--- src/rtl/tinyqv_bus_pkg.sv ---
// Shared encodings and helpers for the tinyQV peripheral data bus.
// Size codes follow the CPU's active-low size fields; 11 means no transfer.
package tinyqv_bus_pkg;

  typedef enum logic [1:0] {
    SZ_BYTE = 2'b00,
    SZ_HALF = 2'b01,
    SZ_WORD = 2'b10,
    SZ_NONE = 2'b11
  } size_e;

  typedef enum logic [1:0] {
    IDLE   = 2'b00,
    ACTIVE = 2'b01,
    RESP   = 2'b10,
    ERR    = 2'b11
  } bus_state_e;

  // Zero-extends read data to the requested size; a write (SZ_NONE read) returns 0.
  function automatic logic [31:0] size_mask(input logic [31:0] data, input logic [1:0] size_n);
    case (size_n)
      SZ_BYTE: return {24'h0, data[7:0]};
      SZ_HALF: return {16'h0, data[15:0]};
      SZ_WORD: return data;
      default: return 32'h0;
    endcase
  endfunction

endpackage

--- src/rtl/tinyqv_bus_timeout.sv ---
// Watchdog counter for a peripheral access: counts enabled cycles and flags the
// final permitted cycle. A TIMEOUT_CYCLES of 0 removes the watchdog entirely.
module tinyqv_bus_timeout #(
  parameter int unsigned TIMEOUT_CYCLES = 255
) (
  input  logic clk,
  input  logic rstn,
  input  logic clear_i,
  input  logic en_i,
  output logic term_o
);

  if (TIMEOUT_CYCLES == 0) begin : g_off
    assign term_o = 1'b0;
  end else begin : g_on
    localparam int unsigned CNT_W = (TIMEOUT_CYCLES > 1) ? $clog2(TIMEOUT_CYCLES) : 1;

    logic [CNT_W-1:0] cnt_q;

    // NOTE: sequential state uses non-blocking assignments so every register samples pre-edge values.
    always_ff @(posedge clk) begin
      if (!rstn || clear_i) begin
        cnt_q <= '0;
      end else if (en_i) begin
        cnt_q <= cnt_q + CNT_W'(1);
      end
    end

    assign term_o = en_i && (cnt_q == CNT_W'(TIMEOUT_CYCLES - 1));
  end

endmodule

--- src/rtl/tinyqv_periph_bus.sv ---
// Peripheral-side data bus for tinyQV: decodes a CPU data access to one channel,
// waits for that channel's ready under a watchdog, and returns data or a bus error.
module tinyqv_periph_bus
  import tinyqv_bus_pkg::*;
#(
  parameter int unsigned NUM_PERIPH     = 4,
  parameter int unsigned SEL_LSB        = 6,
  parameter int unsigned TIMEOUT_CYCLES = 255,
  parameter logic [31:0] ERR_DATA       = 32'hFFFF_FFFF
) (
  input  logic                     clk,
  input  logic                     rstn,
  input  logic [27:0]              data_addr,
  input  logic [1:0]               data_write_n,
  input  logic [1:0]               data_read_n,
  input  logic                     data_read_complete,
  input  logic [31:0]              data_out,
  output logic                     data_ready,
  output logic [31:0]              data_in,
  output logic [NUM_PERIPH-1:0]    periph_sel,
  output logic [27:0]              periph_addr,
  output logic [1:0]               periph_write_n,
  output logic [1:0]               periph_read_n,
  output logic [31:0]              periph_data_out,
  output logic [NUM_PERIPH-1:0]    periph_read_complete,
  input  logic [NUM_PERIPH-1:0]    periph_ready,
  input  logic [32*NUM_PERIPH-1:0] periph_data_in,
  input  logic                     err_clear,
  output logic                     err_valid,
  output logic                     err_timeout,
  output logic [27:0]              err_addr
);

  localparam int unsigned SEL_W = (NUM_PERIPH > 1) ? $clog2(NUM_PERIPH) : 1;
  localparam logic [NUM_PERIPH-1:0] CH_ONE = NUM_PERIPH'(1);

  bus_state_e            state_q;
  logic [SEL_W-1:0]      ch_q, last_ch_q;
  logic [27:0]           addr_q, err_addr_q;
  logic [31:0]           wdata_q, data_in_q;
  logic [1:0]            write_n_q, read_n_q, periph_write_n_q, periph_read_n_q;
  logic [NUM_PERIPH-1:0] periph_sel_q, periph_rc_q;
  logic                  data_ready_q, holdoff_q, to_cause_q, last_valid_q;
  logic                  err_valid_q, err_timeout_q;

  logic             req, accept, mapped_d, ch_ready, to_term;
  logic [SEL_W-1:0] ch_d;
  logic [1:0]       read_n_d;
  logic [31:0]      ch_rdata;

  assign req      = (data_write_n != SZ_NONE) || (data_read_n != SZ_NONE);
  assign accept   = (state_q == IDLE) && req && !holdoff_q && !data_ready_q;
  assign ch_d     = data_addr[SEL_LSB +: SEL_W];
  assign mapped_d = 32'(ch_d) < NUM_PERIPH;
  // A simultaneous read request is dropped when a write is present.
  assign read_n_d = (data_write_n != SZ_NONE) ? SZ_NONE : data_read_n;

  // NOTE: defaults first so no path leaves ch_ready/ch_rdata unassigned (no latch).
  always_comb begin
    ch_ready = 1'b0;
    ch_rdata = '0;
    for (int k = 0; k < NUM_PERIPH; k++) begin
      if (ch_q == SEL_W'(k)) begin
        ch_ready = periph_ready[k];
        ch_rdata = periph_data_in[32*k +: 32];
      end
    end
  end

  tinyqv_bus_timeout #(
    .TIMEOUT_CYCLES(TIMEOUT_CYCLES)
  ) u_timeout (
    .clk    (clk),
    .rstn   (rstn),
    .clear_i(state_q != ACTIVE),
    .en_i   (state_q == ACTIVE),
    .term_o (to_term)
  );

  always_ff @(posedge clk) begin
    // NOTE: reset is synchronous; latched datapath is cleared too so outputs are deterministic after reset.
    if (!rstn) begin
      state_q          <= IDLE;
      ch_q             <= '0;
      last_ch_q        <= '0;
      last_valid_q     <= 1'b0;
      addr_q           <= '0;
      wdata_q          <= '0;
      write_n_q        <= SZ_NONE;
      read_n_q         <= SZ_NONE;
      periph_sel_q     <= '0;
      periph_write_n_q <= SZ_NONE;
      periph_read_n_q  <= SZ_NONE;
      periph_rc_q      <= '0;
      data_ready_q     <= 1'b0;
      data_in_q        <= '0;
      holdoff_q        <= 1'b0;
      to_cause_q       <= 1'b0;
      err_valid_q      <= 1'b0;
      err_timeout_q    <= 1'b0;
      err_addr_q       <= '0;
    end else begin
      data_ready_q <= 1'b0;
      holdoff_q    <= data_ready_q;
      periph_rc_q  <= (data_read_complete && last_valid_q) ? (CH_ONE << last_ch_q) : '0;
      if (err_clear) begin
        err_valid_q   <= 1'b0;
        err_timeout_q <= 1'b0;
        err_addr_q    <= '0;
      end

      case (state_q)
        IDLE: if (accept) begin
          addr_q     <= data_addr;
          wdata_q    <= data_out;
          ch_q       <= ch_d;
          write_n_q  <= data_write_n;
          read_n_q   <= read_n_d;
          to_cause_q <= 1'b0;
          if (mapped_d) begin
            state_q          <= ACTIVE;
            periph_sel_q     <= CH_ONE << ch_d;
            periph_write_n_q <= data_write_n;
            periph_read_n_q  <= read_n_d;
          end else begin
            state_q <= ERR;
          end
        end
        ACTIVE: if (ch_ready || to_term) begin
          periph_sel_q     <= '0;
          periph_write_n_q <= SZ_NONE;
          periph_read_n_q  <= SZ_NONE;
          if (ch_ready) begin
            state_q      <= RESP;
            data_ready_q <= 1'b1;
            data_in_q    <= size_mask(ch_rdata, read_n_q);
            if (read_n_q != SZ_NONE) begin
              last_ch_q    <= ch_q;
              last_valid_q <= 1'b1;
            end
          end else begin
            state_q    <= ERR;
            to_cause_q <= 1'b1;
          end
        end
        RESP: state_q <= IDLE;
        ERR: begin
          state_q      <= IDLE;
          data_ready_q <= 1'b1;
          data_in_q    <= (read_n_q != SZ_NONE) ? ERR_DATA : 32'h0;
          // The first error is kept; a clear in this same cycle lets the new one in.
          if (!err_valid_q || err_clear) begin
            err_valid_q   <= 1'b1;
            err_timeout_q <= to_cause_q;
            err_addr_q    <= addr_q;
          end
        end
        default: state_q <= IDLE;
      endcase
    end
  end

  assign data_ready           = data_ready_q;
  assign data_in              = data_in_q;
  assign periph_sel           = periph_sel_q;
  assign periph_addr          = addr_q;
  assign periph_write_n       = periph_write_n_q;
  assign periph_read_n        = periph_read_n_q;
  assign periph_data_out      = wdata_q;
  assign periph_read_complete = periph_rc_q;
  assign err_valid            = err_valid_q;
  assign err_timeout          = err_timeout_q;
  assign err_addr             = err_addr_q;

endmodule

--- config.mk ---
export PLATFORM = ihp-sg13g2
export DESIGN_NAME = tinyqv_periph_bus
export DESIGN_NICKNAME = d
export VERILOG_FILES = /design/src/rtl/tinyqv_bus_pkg.sv /design/src/rtl/tinyqv_bus_timeout.sv /design/src/rtl/tinyqv_periph_bus.sv
export SDC_FILE = /design/constraint.sdc
export NUM_CORES = 1
export LEC_CHECK = 0
export ABC_AREA = 1
export BUFFER_PORTS_ARGS = -buffer_cell sg13g2_buf_2
export CAP_MARGIN = 0
export CORE_MARGIN = 24
export CORE_UTILIZATION = 45
export DETAILED_ROUTE_END_ITERATION = 8
export PLACE_DENSITY_LB_ADDON = 0.15
export SYNTH_ARGS = -nofsm -noshare
export SYNTH_HDL_FRONTEND = slang
export SYNTH_SLANG_ARGS = --single-unit
--- constraint.sdc ---
create_clock -name clk -period 3.2 [get_ports clk]
set_input_delay 0.48 -clock clk [delete_from_list [all_inputs] [get_ports clk]]
set_output_delay 0.48 -clock clk [all_outputs]
set_load 0.005 [all_outputs]
==> flow_summary.json, run 1 <==
{
  "tap_cells": 0,
  "drv_slew": 0,
  "cts.sinks": 152,
  "start_util_pct": 46.5,
  "wire_per_inst_microns": 26.2,
  "worstHoldStart": "data_out[31]",
  "design.die.area_sq_mm": 0.0499,
  "drc": 0,
  "ys_seq_area_share_pct": 53.7,
  "rr_worst_depth": 12,
  "dr.pass1.iters": 4,
  "worst_hold_path_type": "input pin to flop",
  "start_kind": "flop",
  "synthDistinctLibCells": 27,
  "worstHoldEndpoint": "periph_data_out[31]$_SDFFE_PN0P_",
  "synthCells": 921,
  "final_cell_mix": "buf_2, dfrbpq_1, tiehi",
  "grt_pass1_wl_microns": 57000,
  "min_period_over_period_pct": 53.2,
  "worst_r2r_endpoint": "data_in[0]$_SDFFE_PN0P_",
  "hold_buffers": 0,
  "reg2reg_slack_ps": 1500,
  "clk_latency_ps": 390,
  "ant_nets": 0,
  "p_total_mw": 7.33,
  "fanout_violations": 1,
  "port_buffers": 334,
  "postCtsSetupRepairBufs": 0,
  "hpwlAfterDp_microns": 32300,
  "core_sq_mm": 0.0298,
  "hold_viol_final": 0,
  "clk_pin_slew_ps": 30,
  "dieHeight_microns": 223,
  "grt.total_usage_pct": 10.1,
  "synthSimpleGateAreaFrac_pct": 22.3,
  "peakVddDrop_mv": 7.76,
  "fmax_mhz": 587,
  "postPlaceCellArea_sq_mm": 0.0180,
  "die_w_microns": 223,
  "finalSetupTns_ps": 0,
  "critPathKind": "flop to flop",
  "antenna_found_initial": 0,
  "wl_microns": 39000,
  "h-tree-depth": 5,
  "synthMuxAreaShare_pct": 0,
  "worstMarginPinSlew_ps": 395,
  "fillCellCount": 1548,
  "drv_cap": 0,
  "drive_gt1_share_pct": 26.7,
  "syn_avg_cell_area_sq_um": 15.0,
  "grt_max_degree": 17,
  "ys_ff_latch": 152,
  "endpoint_kind": "flop",
  "post_cts_resized": 0,
  "fin_nets": 1680,
  "first_global_vias": 8014,
  "layout_commonest_cell": "buf_2",
  "holdPathStages": 3,
  "p_leak_nw": 762,
  "grt-ovfl-total": 0,
  "synth_comb_area_leader": "simple AND/OR/NAND/NOR gates",
  "max_slew_margin_pct": 84.3,
  "syn2layout_area_growth_pct": 41.2,
  "io_pins": 335,
  "clockBufferDepth": 3,
  "setup_violations": 0,
  "cp.arrival_ps": 1930,
  "drtIter0Drc": 435,
  "crit_start": "periph_addr[7]$_SDFFE_PN0P_",
  "worst-endpoint-required_ps": 3430,
  "vias": 7716,
  "numCtsBuffers": 49,
  "final.min_clock_period_ps": 1700,
  "violations": "max-fanout violations",
  "std_cell_rows": 45,
  "power.density_mw_per_mm2": 375,
  "post-route-cell-area_sq_mm": 0.0196,
  "rsz0062_at_grt": "no",
  "n_antenna_cell": 0,
  "ys_warn_count": 1,
  "status": "complete, but fails checks",
  "gp_congestion": 0.618,
  "synth_area_sq_mm": 0.0139,
  "cts-root-buf": "buf_8",
  "synth-compound-area-share_pct": 15.5,
  "skew_ps": 28.3,
  "synth_xor_area_share_pct": 0.209,
  "cts_tree": "built",
  "drt-vias-per-instance": 5.19,
  "r2r_start": "periph_addr[7]$_SDFFE_PN0P_",
  "path_max_fanout": 8
}
## kinds of logic (layout without fill, tap and decap cells)
group                     Yosys count  in the layout
buffers and inverters             158            572
DFF                               152            152
other                               1            152
xor gates and xnor gates            2              2
AOI/OAI and AO/OA                 236            236
and+or+nand+nor                   372            372
## metrics by stage
| stage | hold WS (ps) | setup WS (ps) | instances | util (%) |
|---|---|---|---|---|
| finish | 257 | 1500 | 1486 | 65.7 |
| global route | 176 | 1290 | 1486 | 65.7 |
| CTS | 243 | 1450 | 1486 | 65.7 |
| detailed placement | 271 | 1330 | 1429 | 60.5 |
| global placement | 258 | 1380 | 1429 | 60.5 |
| floorplan | 249 | 1960 | 1072 | - |
## worst max-delay path, stage by stage, from the launching register on
cell      delay [ps]
dfrbpq_1         210
buf_1            170
nor2_2           140
nand2_1           60
nand2_1           60
nor2_2           110
inv_1             60
nand2_1           40
nand2_1          280
inv_8             70
buf_1            180
nand2_1           80
a21oi_1           90
## per-layer routing
layer	track usage [%]	vias up	wire length, microns
Metal5	0	-	0
Metal4	0.172	0	782
Metal2	24.0	3478	20300
Metal3	16.8	96	17900
Metal1	-	4142	-
## report_power, final
| part | total (mW) | switching, mW | internal, mW |
|---|---|---|---|
| clock | 2.15 | 0.656 | 1.49 |
| sequential | 3.42 | 0.202 | 3.22 |
| combinational | 1.77 | 1.05 | 0.722 |
| total | 7.33 | 1.90 | 5.43 |
## cell usage after synthesis
| library cell | number | area [sq um] |
|---|---|---|
| xnor2_1 | 1 | 14.5 |
| and4_1 | 23 | 334 |
| nand3b_1 | 4 | 50.8 |
| buf_4 | 5 | 72.6 |
| nand4_1 | 10 | 109 |
| nand2b_1 | 5 | 45.4 |
| nand2_2 | 2 | 21.8 |
| a22oi_1 | 4 | 43.4 |
| inv_8 | 1 | 18.1 |
| buf_1 | 41 | 298 |
| tiehi | 1 | 7.26 |
| a21oi_1 | 108 | 980 |
| and2_1 | 1 | 9.07 |
| nor2b_1 | 7 | 63.5 |
| nor3_1 | 40 | 363 |
| nor2_2 | 6 | 65.3 |
| nor2_1 | 102 | 740 |
| nand3_1 | 23 | 209 |
| buf_8 | 4 | 94.3 |
| o21ai_1 | 124 | 1120 |
| xor2_1 | 1 | 14.5 |
| inv_1 | 86 | 468 |
| dfrbpq_1 | 152 | 7450 |
| inv_4 | 1 | 10.9 |
| inv_2 | 4 | 29.0 |
| nand2_1 | 149 | 1080 |
| buf_2 | 16 | 145 |
## flip-flops by register name, indices dropped and copies added, names as in the netlist, 4 cells and up
register,count
periph_data_out,32
err_addr,28
periph_read_complete,4
periph_addr,27
periph_sel,4
u_timeout.g_on.cnt_q,8
data_in,32
## how the worst max path moves through the flow
stage	end	depth (start not counted)	slack (ps)
after floorplan	data_in[12]$_SDFFE_PN0P_	11	1960
after global placement	periph_addr[15]$_SDFFE_PN0P_	10	1380
after detailed placement	periph_addr[13]$_SDFFE_PN0P_	10	1330
after CTS	data_in[0]$_SDFFE_PN0P_	12	1450
after global routing	data_in[6]$_SDFFE_PN0P_	12	1290
final	data_in[0]$_SDFFE_PN0P_	12	1500
## area by class of cell
class | instances | area, sq um | share of cell area, %
clock buffers | 49 | 1500 | 7.69
clock inverters | 8 | 43.5 | 0.223
inverters | 92 | 526 | 2.69
multi-input cells | 610 | 5270 | 26.9
flip-flops and latches | 152 | 7450 | 38.1
tie cells | 152 | 1100 | 5.64
repair buffers | 423 | 3680 | 18.8
(Power assumes the default switching activity.)
==> run 2, diff against run 1 <==
--- a/config.mk
+++ b/config.mk
@@ -5,7 +5,7 @@
 export SDC_FILE = /design/constraint.sdc
 export NUM_CORES = 1
 export LEC_CHECK = 0
-export ABC_AREA = 1
+export ABC_AREA = 0
 export BUFFER_PORTS_ARGS = -buffer_cell sg13g2_buf_2
 export CAP_MARGIN = 0
 export CORE_MARGIN = 24
==> constraint.sdc (replaced) <==
create_clock -name clk -period 1.5 [get_ports clk]
set_input_delay 0.225 -clock clk [delete_from_list [all_inputs] [get_ports clk]]
set_output_delay 0.225 -clock clk [all_outputs]
set_load 0.005 [all_outputs]
==> flow_summary.json, run 2 <==
{
  "status": "complete, but fails checks",
  "violations": "max-fanout violations",
  "die_w_microns": 223,
  "synth_comb_area_leader": "simple AND/OR/NAND/NOR gates",
  "skew_ps": 5.25,
  "synth_most_common_cell": "dfrbpq_1",
  "worstMarginPinSlew_ps": 284,
  "std_cell_rows": 45,
  "vias": 6818,
  "worst_path_most_repeated_cell": "buf_1",
  "hpwlAfterDp_microns": 30900,
  "endpoint_kind": "flop",
  "p_leak_nw": 769,
  "wl_microns": 37300,
  "peakVddDrop_mv": 7.93,
  "port_buffers": 334,
  "syn2layout_area_growth_pct": 42.2,
  "h-tree-depth": 5,
  "slowest_stage": "mux4_1",
  "grt-ovfl-total": 0,
  "hold_viol_final": 0,
  "first_global_vias": 7461,
  "worst_hold_path_type": "input pin to flop",
  "ys_warn_count": 1,
  "rsz0062_at_grt": "no",
  "tap_cells": 0,
  "clk_pin_slew_ps": 30,
  "gp_congestion": 0.639,
  "synth_area_leaders": "dfrbpq_1, mux4_1, nand2_1",
  "synth_area_sq_mm": 0.0137,
  "cts.sinks": 152,
  "yosysTopAreaCell": "dfrbpq_1",
  "cts_tree": "built",
  "drv_slew": 0,
  "ant_nets": 0,
  "grt.total_usage_pct": 9.80,
  "dieHeight_microns": 223,
  "start_util_pct": 46.2,
  "netlist.area_leader.share_pct": 54.2,
  "post-route-util_pct": 65.7,
  "postCtsSetupRepairBufs": 0,
  "worstPathCellList": "buf_1 > buf_1 > buf_2 > mux4_1 > a21oi_2 > nor2_2",
  "syn_avg_cell_area_sq_um": 18.3,
  "synthCells": 749,
  "synthTopCellsByCount": "dfrbpq_1, nand2_1, a21oi_1, nor2_1, inv_1",
  "rr_worst_depth": 6,
  "synthMuxAreaShare_pct": 9.54,
  "cts-root-buf": "buf_8",
  "drive_gt1_share_pct": 33.2,
  "drc": 0,
  "grt_max_degree": 17,
  "final_cell_mix": "buf_2, dfrbpq_1, tiehi",
  "fin_nets": 1517,
  "fanout_violations": 1,
  "holdPathStages": 3,
  "ys_ff_latch": 152,
  "synthDistinctLibCells": 32,
  "worst-endpoint-required_ps": 1750,
  "setup_violations": 0,
  "cp_slowest_stage_delay_ps": 280,
  "ff_latch_area_sq_mm": 0.00745,
  "layout_commonest_cell": "buf_2",
  "wire_per_inst_microns": 28.2,
  "path_max_fanout": 8,
  "finalSetupTns_ps": 0,
  "max_slew_margin_pct": 88.7,
  "dr.pass1.iters": 6,
  "final.min_clock_period_ps": 1360,
  "start_kind": "flop",
  "power.density_mw_per_mm2": 641,
  "core_sq_mm": 0.0297,
  "synthFlopType": "dfrbpq_1",
  "multi_input_area_sq_mm": 0.00534,
  "grt_pass1_wl_microns": 54100,
  "synth-compound-area-share_pct": 11.9,
  "synth_xor_area_share_pct": 0.845,
  "io_pins": 335,
  "post-route-cell-area_sq_mm": 0.0195,
  "synthSimpleGateAreaFrac_pct": 16.5,
  "p_total_mw": 12.5,
  "drv_cap": 0,
  "postPlaceCellArea_sq_mm": 0.0179,
  "fmax_mhz": 733,
  "design.die.area_sq_mm": 0.0496,
  "numCtsBuffers": 49,
  "critPathKind": "flop to flop",
  "drt-vias-per-instance": 5.15,
  "ys_seq_area_share_pct": 54.2,
  "cp.arrival_ps": 1610,
  "min_period_over_period_pct": 90.9,
  "n_antenna_cell": 0,
  "antenna_found_initial": 0,
  "fillCellCount": 1494,
  "clk_latency_ps": 370,
  "drtIter0Drc": 252,
  "clockBufferDepth": 3
}
[run 2: cell type report]
| cell class | count | share of cell area, % |
|---|---|---|
| Clock inverter | 8 | 0.223 |
| Multi-Input combinational cell | 489 | 27.3 |
| Clock buffer | 49 | 7.70 |
| Inverter | 43 | 1.20 |
| Tie cell | 152 | 5.65 |
| Timing Repair Buffer | 430 | 19.8 |
| Sequential cell | 152 | 38.1 |
[run 2: final timing paths]
path | slack (ps) | endpoint | start
max | 140 | data_in[20]$_SDFFE_PN0P_ | ch_q[0]$_SDFFE_PN0P_
max reg2reg | 140 | data_in[20]$_SDFFE_PN0P_ | ch_q[0]$_SDFFE_PN0P_
min | 30 | periph_addr[14]$_SDFFE_PN0P_ | data_addr[14]
min reg2reg | 290 | data_in[7]$_SDFFE_PN0P_ | data_in[7]$_SDFFE_PN0P_
[run 2: critical path: cells and delay by family, from the launching register on]
family                 cells  cell delay, ps
buffers and inverters      3             640
muxes                      1             280
DFF                        1             200
AOI/OAI and AO/OA          1              80
and+or+nand+nor            1              40
[run 2: timing repair]
action                     CTS  global route
hold buffers                 0             3
hold endpoints to repair     0             3
setup endpoints to repair    0             1
gates resized for setup      0             1
[run 2: where the power goes]
group	internal (mW)	switching, mW
clock network	3.17	1.40
registers	5.97	0.149
logic	0.873	0.960
total	10.0	2.51
[run 2: routing by layer]
metal	global-route usage [%]	vias up	routed length (microns)
Metal1	-	3696	-
Metal2	22.8	3046	18700
Metal3	16.7	74	17900
Metal4	0.395	2	679
Metal5	0	-	1
[run 2: through the flow]
step                      setup slack, ps  std cells  hold WS [ps]
final                                 136       1323          28.6
after global routing                 25.0       1323         0.391
after CTS                            18.8       1320          1.14
after detailed placement              136       1263           287
after global placement                137       1263           284
after floorplan                       270        900           257
[run 2: logic make-up after synthesis]
family,count (synthesis)
simple gates,280
xor+xnor,8
buf+inv,107
other cells,1
mux,36
compound gates,165
flops,152
